[src/rtl/pot_scanner_if.sv]
// SPI bus shared by the two MCP3008-style potentiometer ADCs.
// The master drives the clock, command data and both chip selects.
// The ADCs drive the single shared data-return line.
interface pot_scanner_if;
  logic       adc_sclk;
  logic       adc_mosi;
  logic       adc_miso;
  logic [1:0] adc_cs_n;

  modport master (output adc_sclk, output adc_mosi, output adc_cs_n, input adc_miso);
  modport slave  (input adc_sclk, input adc_mosi, input adc_cs_n, output adc_miso);
endinterface

[src/rtl/pot_scanner.sv]
// Round-robin scanner for twelve potentiometers read through two MCP3008-style ADCs.
// Each channel frame is SETUP, SHIFT (17 SCLK periods), HOLD, COMMIT and GAP.
// A new reading is committed only if it moves past the hysteresis band, lands
// on an endpoint, or is the first reading for that channel since reset.
module pot_scanner #(
  parameter int unsigned CLK_DIV = 25,
  parameter int unsigned HYST    = 2
) (
  input  logic                 clk,
  input  logic                 rst,
  input  logic                 scan_en_i,
  pot_scanner_if.master        adc,
  output logic [119:0]         values_o,
  output logic                 update_o,
  output logic [3:0]           update_idx_o,
  output logic                 scan_done_o
);

  localparam logic [2:0] S_IDLE   = 3'd0;
  localparam logic [2:0] S_SETUP  = 3'd1;
  localparam logic [2:0] S_SHIFT  = 3'd2;
  localparam logic [2:0] S_HOLD   = 3'd3;
  localparam logic [2:0] S_COMMIT = 3'd4;
  localparam logic [2:0] S_GAP    = 3'd5;

  localparam logic [7:0]  DIV_LAST  = 8'(CLK_DIV - 1);
  localparam logic [5:0]  HALF_LAST = 6'd33;
  localparam logic [5:0]  DATA_RISE = 6'd14;
  localparam logic [10:0] HYST_W    = 11'(HYST);
  localparam logic [3:0]  CHAN_LAST = 4'd11;

  logic [2:0]   state_q,  state_d;
  logic [7:0]   cnt_q,    cnt_d;
  logic [5:0]   half_q,   half_d;
  logic [3:0]   chan_q,   chan_d;
  logic         sclk_q,   sclk_d;
  logic         mosi_q,   mosi_d;
  logic [1:0]   cs_n_q,   cs_n_d;
  logic [9:0]   shift_q,  shift_d;
  logic [119:0] values_q, values_d;
  logic [11:0]  loaded_q, loaded_d;

  logic [9:0]   old_val;
  logic [10:0]  diff;
  logic         do_write;
  logic [5:0]   half_nx;
  logic [4:0]   period_nx;
  logic         cmd_bit;
  logic [3:0]   chan_nx;

  // Stored value of the channel being scanned and its distance to the new reading
  always_comb begin
    old_val = values_q[10*int'(chan_q) +: 10];
    if (shift_q >= old_val) diff = {1'b0, shift_q} - {1'b0, old_val};
    else                    diff = {1'b0, old_val} - {1'b0, shift_q};
  end

  // Commit decision: first load, outside the hysteresis band, or an endpoint change
  always_comb begin
    do_write = (state_q == S_COMMIT) &&
               (!loaded_q[chan_q] || (diff > HYST_W) ||
                (((shift_q == '0) || (shift_q == '1)) && (shift_q != old_val)));
  end

  // Command bit for the SCLK period that starts at the next falling edge
  always_comb begin
    half_nx   = half_q + 6'd1;
    period_nx = half_nx[5:1];
    chan_nx   = (chan_q == CHAN_LAST) ? '0 : chan_q + 4'd1;
    case (period_nx)
      5'd1:    cmd_bit = 1'b1;
      5'd2:    cmd_bit = chan_q[2];
      5'd3:    cmd_bit = chan_q[1];
      5'd4:    cmd_bit = chan_q[0];
      default: cmd_bit = 1'b0;
    endcase
  end

  // Frame sequencer, SPI waveform generation, data capture and commit
  always_comb begin
    state_d  = state_q;
    cnt_d    = cnt_q;
    half_d   = half_q;
    chan_d   = chan_q;
    sclk_d   = sclk_q;
    mosi_d   = mosi_q;
    cs_n_d   = cs_n_q;
    shift_d  = shift_q;
    values_d = values_q;
    loaded_d = loaded_q;
    case (state_q)
      S_IDLE: begin
        if (scan_en_i) begin
          state_d = S_SETUP;
          cnt_d   = '0;
          cs_n_d  = chan_q[3] ? 2'b01 : 2'b10;
        end
      end
      S_SETUP: begin
        if (cnt_q == DIV_LAST) begin
          state_d = S_SHIFT;
          cnt_d   = '0;
          half_d  = '0;
          mosi_d  = 1'b1;
        end else begin
          cnt_d = cnt_q + 8'd1;
        end
      end
      S_SHIFT: begin
        if (cnt_q == DIV_LAST) begin
          cnt_d  = '0;
          sclk_d = ~sclk_q;
          if (!half_q[0]) begin
            // Rising edge: the last ten periods carry B9..B0
            if (half_q >= DATA_RISE) shift_d = {shift_q[8:0], adc.adc_miso};
            half_d = half_nx;
          end else if (half_q == HALF_LAST) begin
            state_d = S_HOLD;
            half_d  = '0;
            mosi_d  = 1'b0;
          end else begin
            // Falling edge: MOSI only moves while SCLK is low
            half_d = half_nx;
            mosi_d = cmd_bit;
          end
        end else begin
          cnt_d = cnt_q + 8'd1;
        end
      end
      S_HOLD: begin
        if (cnt_q == DIV_LAST) begin
          state_d = S_COMMIT;
          cnt_d   = '0;
          cs_n_d  = '1;
        end else begin
          cnt_d = cnt_q + 8'd1;
        end
      end
      S_COMMIT: begin
        if (do_write) begin
          values_d[10*int'(chan_q) +: 10] = shift_q;
          loaded_d[chan_q]                = 1'b1;
        end
        state_d = S_GAP;
        cnt_d   = '0;
      end
      S_GAP: begin
        if (cnt_q == DIV_LAST) begin
          cnt_d  = '0;
          chan_d = chan_nx;
          if (scan_en_i) begin
            state_d = S_SETUP;
            cs_n_d  = chan_nx[3] ? 2'b01 : 2'b10;
          end else begin
            state_d = S_IDLE;
          end
        end else begin
          cnt_d = cnt_q + 8'd1;
        end
      end
      default: begin
        state_d = S_IDLE;
        cs_n_d  = '1;
        sclk_d  = 1'b0;
        mosi_d  = 1'b0;
      end
    endcase
  end

  // State registers; reset aborts any frame in flight immediately
  always_ff @(posedge clk or posedge rst) begin
    if (rst) begin
      state_q  <= S_IDLE;
      cnt_q    <= '0;
      half_q   <= '0;
      chan_q   <= '0;
      sclk_q   <= 1'b0;
      mosi_q   <= 1'b0;
      cs_n_q   <= '1;
      shift_q  <= '0;
      values_q <= '0;
      loaded_q <= '0;
    end else begin
      state_q  <= state_d;
      cnt_q    <= cnt_d;
      half_q   <= half_d;
      chan_q   <= chan_d;
      sclk_q   <= sclk_d;
      mosi_q   <= mosi_d;
      cs_n_q   <= cs_n_d;
      shift_q  <= shift_d;
      values_q <= values_d;
      loaded_q <= loaded_d;
    end
  end

  assign adc.adc_sclk = sclk_q;
  assign adc.adc_mosi = mosi_q;
  assign adc.adc_cs_n = cs_n_q;

  // Pulses are decoded from the COMMIT state so they coincide with the write edge
  always_comb begin
    values_o     = values_q;
    update_o     = do_write;
    update_idx_o = do_write ? chan_q : '0;
    scan_done_o  = (state_q == S_COMMIT) && (chan_q == CHAN_LAST);
  end

endmodule

[src/flat_wrapper.sv]
// flat-port wrapper written by rule: the top's interface ports become plain ports
module pot_scanner_flat 
#(
  parameter int unsigned CLK_DIV = 25,
  parameter int unsigned HYST    = 2
)
  (clk, rst, scan_en_i, values_o, update_o, update_idx_o, scan_done_o, adc_adc_sclk, adc_adc_mosi, adc_adc_cs_n, adc_adc_miso);
  pot_scanner_if adc_i ();
  input  logic clk;
  input  logic rst;
  input  logic scan_en_i;
  output logic [119:0] values_o;
  output logic update_o;
  output logic [3:0] update_idx_o;
  output logic scan_done_o;
  output wire logic [$bits(adc_i.adc_sclk)-1:0] adc_adc_sclk;
  output wire logic [$bits(adc_i.adc_mosi)-1:0] adc_adc_mosi;
  output wire logic [$bits(adc_i.adc_cs_n)-1:0] adc_adc_cs_n;
  input wire logic [$bits(adc_i.adc_miso)-1:0] adc_adc_miso;
  assign adc_adc_sclk = adc_i.adc_sclk;
  assign adc_adc_mosi = adc_i.adc_mosi;
  assign adc_adc_cs_n = adc_i.adc_cs_n;
  assign adc_i.adc_miso = adc_adc_miso;
  pot_scanner #(.CLK_DIV(CLK_DIV), .HYST(HYST)) u_core (.clk(clk), .rst(rst), .scan_en_i(scan_en_i), .adc(adc_i), .values_o(values_o), .update_o(update_o), .update_idx_o(update_idx_o), .scan_done_o(scan_done_o));
endmodule
[config.mk]
export PLATFORM = asap7
export DESIGN_NAME = pot_scanner_flat
export DESIGN_NICKNAME = d
export VERILOG_FILES = /design/src/rtl/pot_scanner_if.sv /design/src/rtl/pot_scanner.sv /design/src/flat_wrapper.sv
export SDC_FILE = /design/constraint.sdc
export NUM_CORES = 1
export LEC_CHECK = 0
export ABC_AREA = 1
export BUFFER_PORTS_ARGS = -buffer_cell BUFx2_ASAP7_75t_R
export CAP_MARGIN = 0
export CORE_MARGIN = 1
export CORE_UTILIZATION = 35
export CORNER = TC
export CTS_BUF_LIST = BUFx8_ASAP7_75t_R
export CTS_CLUSTER_DIAMETER = 5
export DETAILED_ROUTE_END_ITERATION = 10
export PLACE_DENSITY = 0.55
export SLEW_MARGIN = 20
export SYNTH_ARGS = -nofsm -noshare
export SYNTH_HDL_FRONTEND = slang
export SYNTH_SLANG_ARGS = --single-unit
[constraint.sdc]
# times in ps, capacitances in fF
create_clock -name clk -period 1430 [get_ports clk]
set_clock_uncertainty 10 [all_clocks]
set_input_delay 214.5 -clock clk [delete_from_list [all_inputs] [get_ports clk]]
set_output_delay 214.5 -clock clk [all_outputs]
set_load 0.5 [all_outputs]
======== Word level (Yosys, flattened, before mapping) ========
Cells that the tools add are included.
operators by class
  add/subtract/negate cells ............... 6
  bitwise operators ....................... 6
  reduce and logical (&&, ||, !) cells .... 25
  multipliers ............................. 1
  shifts and indexed selects .............. 3
  muxes and demuxes ....................... 40
  equality and inequality tests ........... 22
  order comparisons ....................... 5
operators by type and width
  operator                                                        count
  bitwise mux 120 bit                                             1
  variable shift 10 x 33 -> 120 bit, first input constant         1
  variable part select 10 x 33 -> 120 bit                         1
  variable part select 120 x 9 -> 10 bit                          1
  negation 32 -> 33 bit                                           1
  two-way mux 6 bit                                               4
  case mux 8 bit (3 select lines)                                 1
  subtractor 10 x 10 -> 11 bit                                    2
  two-way mux 3 bit                                               7
  case mux 3 bit (6 select lines)                                 1
  two-way mux 8 bit                                               2
  two-way mux 2 bit                                               6
  inequality test 2 x 1 -> 1 bit, second input constant           6
  bitwise OR 12 bit                                               1
  case mux 6 bit (2 select lines)                                 1
  greater-than comparator 11 x 2 -> 1 bit, second input constant  1
  two-way mux 11 bit                                              1
  == test 10 bit, second input constant                           1
  == test 5 x 2 -> 1 bit, second input constant                   2
  >= comparator 10 bit                                            1
  logical NOT 10 bit                                              1
  inequality test 10 bit                                          1
  adder 8 x 1 -> 8 bit, second input constant                     1
  == test 8 x 5 -> 1 bit, second input constant                   1
  other kinds (37)                                                62
storage, ports and cells
  word-level logic and storage cells ...... 118
  input bits .............................. 4
  register bits after elaboration ......... 167
  output and inout bits ................... 130

======== Depth between registers and ports, before layout ========
Gate-level depths: netlist of run 1.
  depth in word-level cells ............... 9
  gate-level depth with buffers ........... 26
  mapped depth without buffers ............ 22

======== Least setup slack after synthesis of run 1 ========
No wires, ideal clock.
  kind .................................... reg-to-output
  start point ............................. register u_core.chan_q[1]
  end point ............................... output port update_o
  cell stages (with the launch flop) ...... 22
  setup slack ............................. 655.4 ps
  data arrival time ....................... 550.1 ps
  buffers on the path ..................... 4
  path through ............................ DFFASRHQNx1 -> INVx3 -> NOR2x1 -> BUFx2 -> NAND2x1 -> NAND3x1 -> NOR2x1 -> NOR2x1 -> NAND2x1 -> XOR2x1 -> NAND2x1 -> OAI21x1 -> BUFx5 -> NOR2x2 -> NOR2x1 -> NOR2x1 -> XOR2x1 -> NAND2x1 -> NOR2x2 -> AOI21x1 -> BUFx12f -> BUFx4f
between the ends
  cells in the longest elaborated chain, start to end .. 8
  elaborated cells between the ends (all ways) .. 15
ends and longest elaborated chain
  what                                                  line                RTL
  from (decl)                                           pot_scanner.sv:35   logic [3:0] chan_q, chan_d;
  from (signal assigned)                                pot_scanner.sv:187  chan_q <= chan_d;
  multiplier 3 x 4 -> 7 bit                             pot_scanner.sv:53   old_val = values_q[10*int'(chan_q) +: 10];
  variable part select 120 x 9 -> 10 bit                pot_scanner.sv:53
  subtractor 10 x 10 -> 11 bit (tied with other cells)  pot_scanner.sv:55   else diff = {1'b0, old_val} - {1'b0, shift_q};
  two-way mux 11 bit                                    pot_scanner.sv:54   if (shift_q >= old_val) diff = {1'b0, shift_q} - {1'b0, old_val};
  greater-than comparator 11 x 2 -> 1 bit               pot_scanner.sv:61   (!loaded_q[chan_q] || (diff > HYST_W) ||
  logical OR 1 bit                                      pot_scanner.sv:61
  logical OR 1 bit (*)                                  pot_scanner.sv:61
  logical AND 1 bit (*)                                 pot_scanner.sv:60   do_write = (state_q == S_COMMIT) &&
  to (decl)                                             flat_wrapper.sv:13  output logic update_o;
Mark *: on every way between the ends. The rest lies on a longest branch, timed or not. The select of a mux whose other input is x is not followed.

======== Worst setup path after layout of run 1 ========
  start point ............................. register u_core.chan_q[1]
  end point ............................... output port update_idx_o[2]
between the ends
  cells in the longest elaborated chain, start to end .. 9
  elaborated cells between the ends (all ways) .. 16
ends and longest elaborated chain
  what                                                  line                RTL
  multiplier 3 x 4 -> 7 bit                             pot_scanner.sv:53
  variable part select 120 x 9 -> 10 bit                pot_scanner.sv:53
  subtractor 10 x 10 -> 11 bit (tied with other cells)  pot_scanner.sv:55
  two-way mux 11 bit                                    pot_scanner.sv:54
  greater-than comparator 11 x 2 -> 1 bit               pot_scanner.sv:61
  logical OR 1 bit                                      pot_scanner.sv:61
  logical OR 1 bit (*)                                  pot_scanner.sv:61
  logical AND 1 bit (*)                                 pot_scanner.sv:60
  two-way mux 4 bit (*)                                 pot_scanner.sv:205  update_idx_o = do_write ? chan_q : '0;
  to (decl)                                             flat_wrapper.sv:14  output logic [3:0] update_idx_o;
Marks and branches as above.

==> results of run 1 <==
==> power breakdown <==
part	total (W)	leakage (nW)	switching, W	internal [W]
logic	0.00000668	184	0.00000620	0.000000296
registers	0.0000756	23.8	0	0.0000756
clock network	0.000114	6.48	0.0000657	0.0000485
total	0.000196	214	0.0000719	0.000124
==> synthesized netlist by cell type, drive strengths merged <==
| cell type | count | area [um2] |
|---|---|---|
| AOI211 | 1 | 0.1750 |
| AOI21 | 77 | 8.981 |
| AND5 | 2 | 0.2333 |
| AO221 | 4 | 0.5832 |
| OAI21 | 200 | 23.33 |
| XNOR2 | 2 | 0.3208 |
| OR3 | 6 | 0.5249 |
| AO32 | 15 | 1.750 |
| AOI22 | 6 | 0.8748 |
| OR5 | 2 | 0.2333 |
| BUF | 98 | 10.99 |
| TIEHI | 1 | 0.04374 |
| OR4 | 4 | 0.4082 |
| OA211 | 1 | 0.1166 |
| AND2 | 60 | 5.249 |
| AND4 | 6 | 0.6124 |
| AND3 | 59 | 5.161 |
| XOR2 | 16 | 2.595 |
| NOR3 | 18 | 2.887 |
| OR2 | 1 | 0.08748 |
| AOI221 | 1 | 0.2041 |
| OA21 | 22 | 2.245 |
| INV | 264 | 11.81 |
| OAI22 | 12 | 1.750 |
| AO21 | 66 | 5.774 |
| DFFASRHQN | 167 | 63.31 |
| AO22 | 10 | 1.312 |
| NAND2 | 271 | 28.08 |
| NOR2 | 209 | 18.69 |
| NAND3 | 121 | 29.64 |
==> stage by stage <==
step	instances	power, W	util, %	hold WS [ps]
2_1_floorplan	1888	0.00008349	-	44.88
3_3_place_gp	2175	0.00008454	37.50	46.43
3_5_place_dp	2183	0.00008455	37.68	46.94
4_1_cts	2215	0.0001976	38.63	46.33
5_1_grt	2216	0.0002028	38.70	47.18
6_report	2216	0.0001964	38.70	45.96
==> sequential cells by signal, summed over array words and instances (netlist names) <==
name and cells:
u_core.chan_q 4, u_core.cnt_q 8, u_core.adc.adc_mosi 1, u_core.adc.adc_sclk 1
u_core.half_q 6, u_core.state_q 3, u_core.loaded_q 12, u_core.shift_q 10
u_core.adc.adc_cs_n 2, u_core.values_o 120
==> final timing paths <==
path,start,to
worst max-delay path,u_core.chan_q[1]$_DFFE_PP0P_,update_idx_o[2]
worst min-delay path,u_core.values_o[111]$_DFFE_PP0P_,u_core.values_o[111]$_DFFE_PP0P_
worst max register to register,u_core.chan_q[1]$_DFFE_PP0P_,u_core.values_o[48]$_DFFE_PP0P_
worst min register to register,u_core.values_o[111]$_DFFE_PP0P_,u_core.values_o[111]$_DFFE_PP0P_
max in group asynchronous,rst,u_core.values_o[85]$_DFFE_PP0P_
min in group asynchronous,rst,u_core.state_q[1]$_DFFE_PP0P_
==> per-layer routing <==
layer	vias up	part of all wire, %	GRT usage, %
M1	5786	-	-
M2	9738	39	25.15
M3	1107	49	21.05
M4	127	9.9	3.669
M5	0	1.9	1.865
M6	0	0	0
M7	-	0	0
==> layout make-up <==
type | instances | area [um2] | area share, %
clock buffer | 17 | 2.974 | 1.188
sequential | 167 | 63.31 | 25.29
timing repair buffer | 158 | 12.99 | 5.190
clock inverter | 15 | 3.193 | 1.276
tap | 236 | 6.882 | 2.749
tie | 167 | 7.305 | 2.918
multi-input combinational | 1192 | 141.8 | 56.65
inverter | 264 | 11.85 | 4.735
==> cell families (layout without fill, tap and decap cells) <==
family / count (synthesis) / in the layout / share of synthesized area (%)
simple gates: 759 / 759 / 40.27
compound gates: 415 / 415 / 20.66
buf+inv: 362 / 454 / 10.00
flops: 167 / 167 / 27.77
xor+xnor: 18 / 18 / 1.279
other cells: 1 / 167 / 0.01919
==> qor.json, run 1 <==
{
  "n_antenna_cell": 0,
  "avgViaCountPerCell": 7.562,
  "worst-endpoint-required_ps": 1206,
  "drt-total-wl_mm": 6.708,
  "maximum_vdd_ir_drop_mv": 0.4961,
  "timing.critical_path.cells": "BUFx3 -> NOR2x1 -> BUFx3 -> INVx1 -> OAI22x1 -> NOR2x1 -> OAI21x1 -> NAND2x1 -> XOR2x1 -> NAND2x1 -> OAI21x1 -> INVx2 -> NAND2x2 -> NOR2x1 -> NOR2x1 -> XOR2x2 -> NOR2x1 -> NAND2x1 -> OAI21x1 -> NOR2x1 -> BUFx2",
  "timing.critical_path.depth": 21,
  "synth_area_um2": 228.0,
  "worst_path_dominant_cell_family": "buffers and inverters",
  "synth.lib_cells_used.distinct": 44,
  "run_status": "finished, final reports clean",
  "synth_area_per_cell_um2": 0.1324,
  "tritoncts": "done",
  "post_drt_wl_per_cell_um": 3.027,
  "hold_path_class": "register to register",
  "critPathMaxStageDelay_ps": 90,
  "fmaxAchievable_mhz": 911.2,
  "slew_headroom_pct": 26.49,
  "worst-r2r-setup-slack_ps": 389,
  "cts_buffers": 17,
  "detailedPlacementHpwl_mm": 5.267,
  "cp_max_fo": 38,
  "finalSetupViolations": 0,
  "die_area_um2": 757.4,
  "row_count": 94,
  "synthToLayoutAreaGrowth_pct": 9.804,
  "clockRootBuffer": "BUFx8_ASAP7_75t_R",
  "total_routing_usage_gr_pct": 10.59,
  "r2r.worst_path.cells": 24,
  "postLayoutCellArea_um2": 250.3,
  "vias_in_the_first_global_route": 14251,
  "finalHoldViolCount": 0,
  "number_of_synthesized_register_bits": 167,
  "worst_path_most_repeated_cell": "NOR2x1_ASAP7_75t_R",
  "max_cap_viol_count": 0,
  "p_leak_nw": 214.0,
  "crit_path_buf_inv_count": 5,
  "min_period_over_period_pct": 76.74,
  "grt.overflow.total": 0,
  "fp.coreArea_um2": 646.9,
  "cts_sinks": 167,
  "critical_path.slowest_cell": "BUFx3_ASAP7_75t_R",
  "die_h_um": 27.52,
  "preCtsSetupSlack_ps": 411.6,
  "grt_pass1_wl_mm": 9.579,
  "final.setup.tns_ps": 0,
  "cellPowerDensity_mw_per_mm2": 784.7,
  "drt-initial-drc-count": 373,
  "m4_length_um": 662,
  "synth.yosys.seq_area_share_pct": 27.77,
  "synthCells": 1722,
  "drc_errors": 0,
  "min_cycle_time_layout_ps": 1097,
  "clk_latency_ps": 72,
  "io_buffer_count": 133,
  "m2Wirelength_mm": 2.645,
  "drive_gt1_share_pct": 23.33,
  "drt_pass1_iterations": 4,
  "antenna_violating_nets_post_route": 0,
  "timing_worst_slew_pin_value_ps": 235.2,
  "ys_warn_count": 1,
  "cts-hold-fix-buffers": 0,
  "clockBufferDepth": 2,
  "mostFrequentLayoutCell": "INVx1_ASAP7_75t_R",
  "highest_count_cells_in_the_layout_ignoring_fill_and_taps": "252 x INVx1_ASAP7_75t_R, 202 x NOR2x1_ASAP7_75t_R, 200 x OAI21x1_ASAP7_75t_R, 196 x NAND2x1_ASAP7_75t_R",
  "num-nets-final": 1971,
  "effective_utilization_at_floorplan_pct": 35.24,
  "timing.setup.critical_path_class": "register to output port",
  "ctsHtreeMaxLevel": 4,
  "fillCellCount": 3241,
  "ctsResizeCount": 0,
  "crit_path_end_kind": "output port",
  "globalplace.congestion": 0.6341,
  "design.portCount": 134,
  "post-cts-setup-buffer-count": 0,
  "grt_start_max_net_pins": 78,
  "rsz0062_at_grt": "false",
  "critPathArrivalTime_ps": 873,
  "vias": 16758,
  "layout_setup_ws_ps": 332.6,
  "die-width_um": 27.52,
  "cells_on_worst_hold_path": 1,
  "dpl_cell_area_um2": 243.7,
  "m3_wl_mm": 3.270,
  "clk_pin_slew_worst_paths_ps": 20,
  "worstSetupStartpointType": "register",
  "drv_slew": 0
}
(Power assumes the default switching activity.)
==> run 2, diff against run 1 <==
==> constraint.sdc (replaced) <==
# times in ps, capacitances in fF
create_clock -name clk -period 1050 [get_ports clk]
set_clock_uncertainty 10 [all_clocks]
set_input_delay 157.5 -clock clk [delete_from_list [all_inputs] [get_ports clk]]
set_output_delay 157.5 -clock clk [all_outputs]
set_load 0.5 [all_outputs]
==> run 2 against run 1 <==
Net effect: flip-flop and latch count unchanged; worst setup slack got worse by 280 ps; total power increased by 34%; core utilization increased by 0.090 points; critical path depth decreased by 1; combinational power increased by 45%; design area increased by 0.23%.
==> qor.json, run 2 (synthesis gave the netlist of run 1 again) <==
{
  "run_status": "finished, final reports clean",
  "utilization_pct": 38.79,
  "effective_utilization_at_floorplan_pct": 35.24,
  "finalSetupViolations": 0,
  "vias_in_the_first_global_route": 14334,
  "cellPowerDensity_mw_per_mm2": 1047,
  "worst-r2r-setup-slack_ps": 126,
  "clockRootBuffer": "BUFx8_ASAP7_75t_R",
  "preCtsSetupSlack_ps": 131.1,
  "ctsResizeCount": 0,
  "detailedPlacementHpwl_mm": 5.212,
  "clockBufferDepth": 2,
  "post-cts-setup-buffer-count": 0,
  "timing.setup.critical_path_class": "register to output port",
  "avgViaCountPerCell": 7.478,
  "antenna_violating_nets_post_route": 0,
  "worst_path_dominant_cell_family": "simple AND/OR/NAND/NOR gates",
  "max_cap_viol_count": 0,
  "post_drt_wl_per_cell_um": 2.991,
  "tritoncts": "done",
  "timing_worst_slew_pin_value_ps": 263.1,
  "row_count": 94,
  "fillCellCount": 3252,
  "p_leak_nw": 216.4,
  "critPathMaxStageDelay_ps": 93,
  "die_h_um": 27.52,
  "fp.coreArea_um2": 646.9,
  "slew_headroom_pct": 17.79,
  "cts_sinks": 167,
  "min_delay_worst_endpoint": "u_core.values_o[101]$_DFFE_PP0P_",
  "highest_count_cells_in_the_layout_ignoring_fill_and_taps": "253 x INVx1_ASAP7_75t_R, 202 x NOR2x1_ASAP7_75t_R, 200 x OAI21x1_ASAP7_75t_R, 196 x NAND2x1_ASAP7_75t_R",
  "vias": 16639,
  "r2r-start": "u_core.chan_q[0]$_DFFE_PP0P_",
  "timing.hold.ws_ps": 45.84,
  "clk_pin_slew_worst_paths_ps": 19,
  "drt-initial-drc-count": 379,
  "worst-endpoint-required_ps": 883,
  "min-delay-start": "u_core.values_o[101]$_DFFE_PP0P_",
  "grt_start_max_net_pins": 88,
  "total_routing_usage_gr_pct": 10.57,
  "drive_gt1_share_pct": 23.63,
  "globalplace.congestion": 0.6205,
  "worstSetupStartpointType": "register",
  "ctsHtreeMaxLevel": 4,
  "drt-total-wl_mm": 6.656,
  "grt_pass1_wl_mm": 9.542,
  "n_antenna_cell": 0,
  "finalHoldViolCount": 0,
  "rsz0062_at_grt": "false",
  "drt_pass1_iterations": 4,
  "clk_latency_ps": 73,
  "design.portCount": 134,
  "r2r.worst_path.cells": 21,
  "die_area_um2": 757.4,
  "synthToLayoutAreaGrowth_pct": 10.06,
  "io_buffer_count": 133,
  "critical_path.slowest_cell": "DFFASRHQNx1_ASAP7_75t_R",
  "mostFrequentLayoutCell": "INVx1_ASAP7_75t_R",
  "cells_on_worst_hold_path": 1,
  "min_cycle_time_layout_ps": 995.4,
  "layout_setup_ws_ps": 54.60,
  "footprint_of_the_multi_input_gates_um2": 141.8,
  "num-nets-final": 1980,
  "min_period_over_period_pct": 94.80,
  "hold_path_class": "register to register",
  "regArea_um2": 63.31,
  "cts_buffers": 17,
  "timing.critical_path.cells": "BUFx3 -> NAND2x2 -> OAI22x1 -> INVx1 -> NAND2x1 -> AOI21x1 -> NOR3x1 -> NOR2x1 -> NAND2x1 -> OAI21x1 -> INVx2 -> NAND2x2 -> NOR2x1 -> NOR2x1 -> XOR2x2 -> NOR2x1 -> NAND2x1 -> OAI21x1 -> NOR2x1 -> BUFx2",
  "crit_path_end_kind": "output port",
  "max_ffs_per_register": 120,
  "r2r_end": "u_core.values_o[40]$_DFFE_PP0P_",
  "drv_slew": 0,
  "crit_path_buf_inv_count": 4,
  "cts-hold-fix-buffers": 0,
  "grt.overflow.total": 0,
  "fmaxAchievable_mhz": 1005,
  "maximum_vdd_ir_drop_mv": 0.6413,
  "cp_max_fo": 23,
  "final.setup.tns_ps": 0,
  "critPathArrivalTime_ps": 828,
  "worst_path_most_repeated_cell": "NOR2x1_ASAP7_75t_R",
  "drc_errors": 0,
  "die-width_um": 27.52
}
run 2: cell types whose count changed in the layout (fill, tap and decap cells not counted), sizes merged:
cell / change
BUF: +10
CKINVDC: -3
INV: +2
run 2: how the worst max path moves through the flow:
| stage | cells after the start | end | slack [ps] | start |
|---|---|---|---|---|
| 6_report | 20 | update_idx_o[1] | 55 | u_core.chan_q[0]$_DFFE_PP0P_ |
| 5_1_grt | 20 | update_idx_o[1] | 12 | u_core.chan_q[0]$_DFFE_PP0P_ |
| 4_1_cts | 20 | update_idx_o[1] | 49 | u_core.chan_q[0]$_DFFE_PP0P_ |
| 3_5_place_dp | 20 | update_idx_o[1] | 131 | u_core.chan_q[0]$_DFFE_PP0P_ |
| 3_3_place_gp | 20 | update_idx_o[1] | 140 | u_core.chan_q[0]$_DFFE_PP0P_ |
| 2_1_floorplan | 1 | u_core.adc.adc_cs_n[0]$_DFFE_PP1P_ | 246 | rst |
run 2: metal layers:
layer	track usage, %	routed length [um]
M2	25.94	2653
M5	1.750	121
M6	0	0
M4	3.123	644
M7	0	1
M3	20.81	3235
run 2: power breakdown:
group	internal (W)	switching, W
Sequential	0.000103	0
Combinational	0.00000100	0.00000849
Clock	0.0000661	0.0000840
Total	0.000170	0.0000925
run 2: per-stage QoR:
stage	std cells	total power (W)	cell area, um2
after global placement	2184	0.0001150	243.5
after detailed placement	2190	0.0001150	244.4
after global routing	2225	0.0002715	250.9
final	2225	0.0002628	250.9
after floorplan	1888	0.0001136	235.2
after CTS	2222	0.0002635	249.8
run 2: layout make-up:
type	instances	share of cell area [%]
Multi-Input combinational cell	1192	56.52
Tie cell	167	2.911
Clock buffer	18	1.255
Clock inverter	14	0.8891
Timing Repair Buffer	167	5.724
Inverter	264	4.724
Sequential cell	167	25.23
Tap cell	236	2.743
run 2: worst register-to-register path: stages (launching register included):
cell and delay (ps):
DFFASRHQNx1_ASAP7_75t_R 93, BUFx3_ASAP7_75t_R 58, NAND2x2_ASAP7_75t_R 76, OAI22x1_ASAP7_75t_R 30
INVx1_ASAP7_75t_R 17, NAND2x1_ASAP7_75t_R 11, AOI21x1_ASAP7_75t_R 20, NOR3x1_ASAP7_75t_R 31
NOR2x1_ASAP7_75t_R 26, NAND2x1_ASAP7_75t_R 18, OAI21x1_ASAP7_75t_R 69, INVx2_ASAP7_75t_R 59
NAND2x2_ASAP7_75t_R 49, NOR2x1_ASAP7_75t_R 21, NOR2x1_ASAP7_75t_R 22, XOR2x2_ASAP7_75t_R 32
NOR2x1_ASAP7_75t_R 11, NAND2x1_ASAP7_75t_R 11, OAI21x1_ASAP7_75t_R 49, BUFx10_ASAP7_75t_R 54
OAI21x1_ASAP7_75t_R 117, NAND2x2_ASAP7_75t_R 21
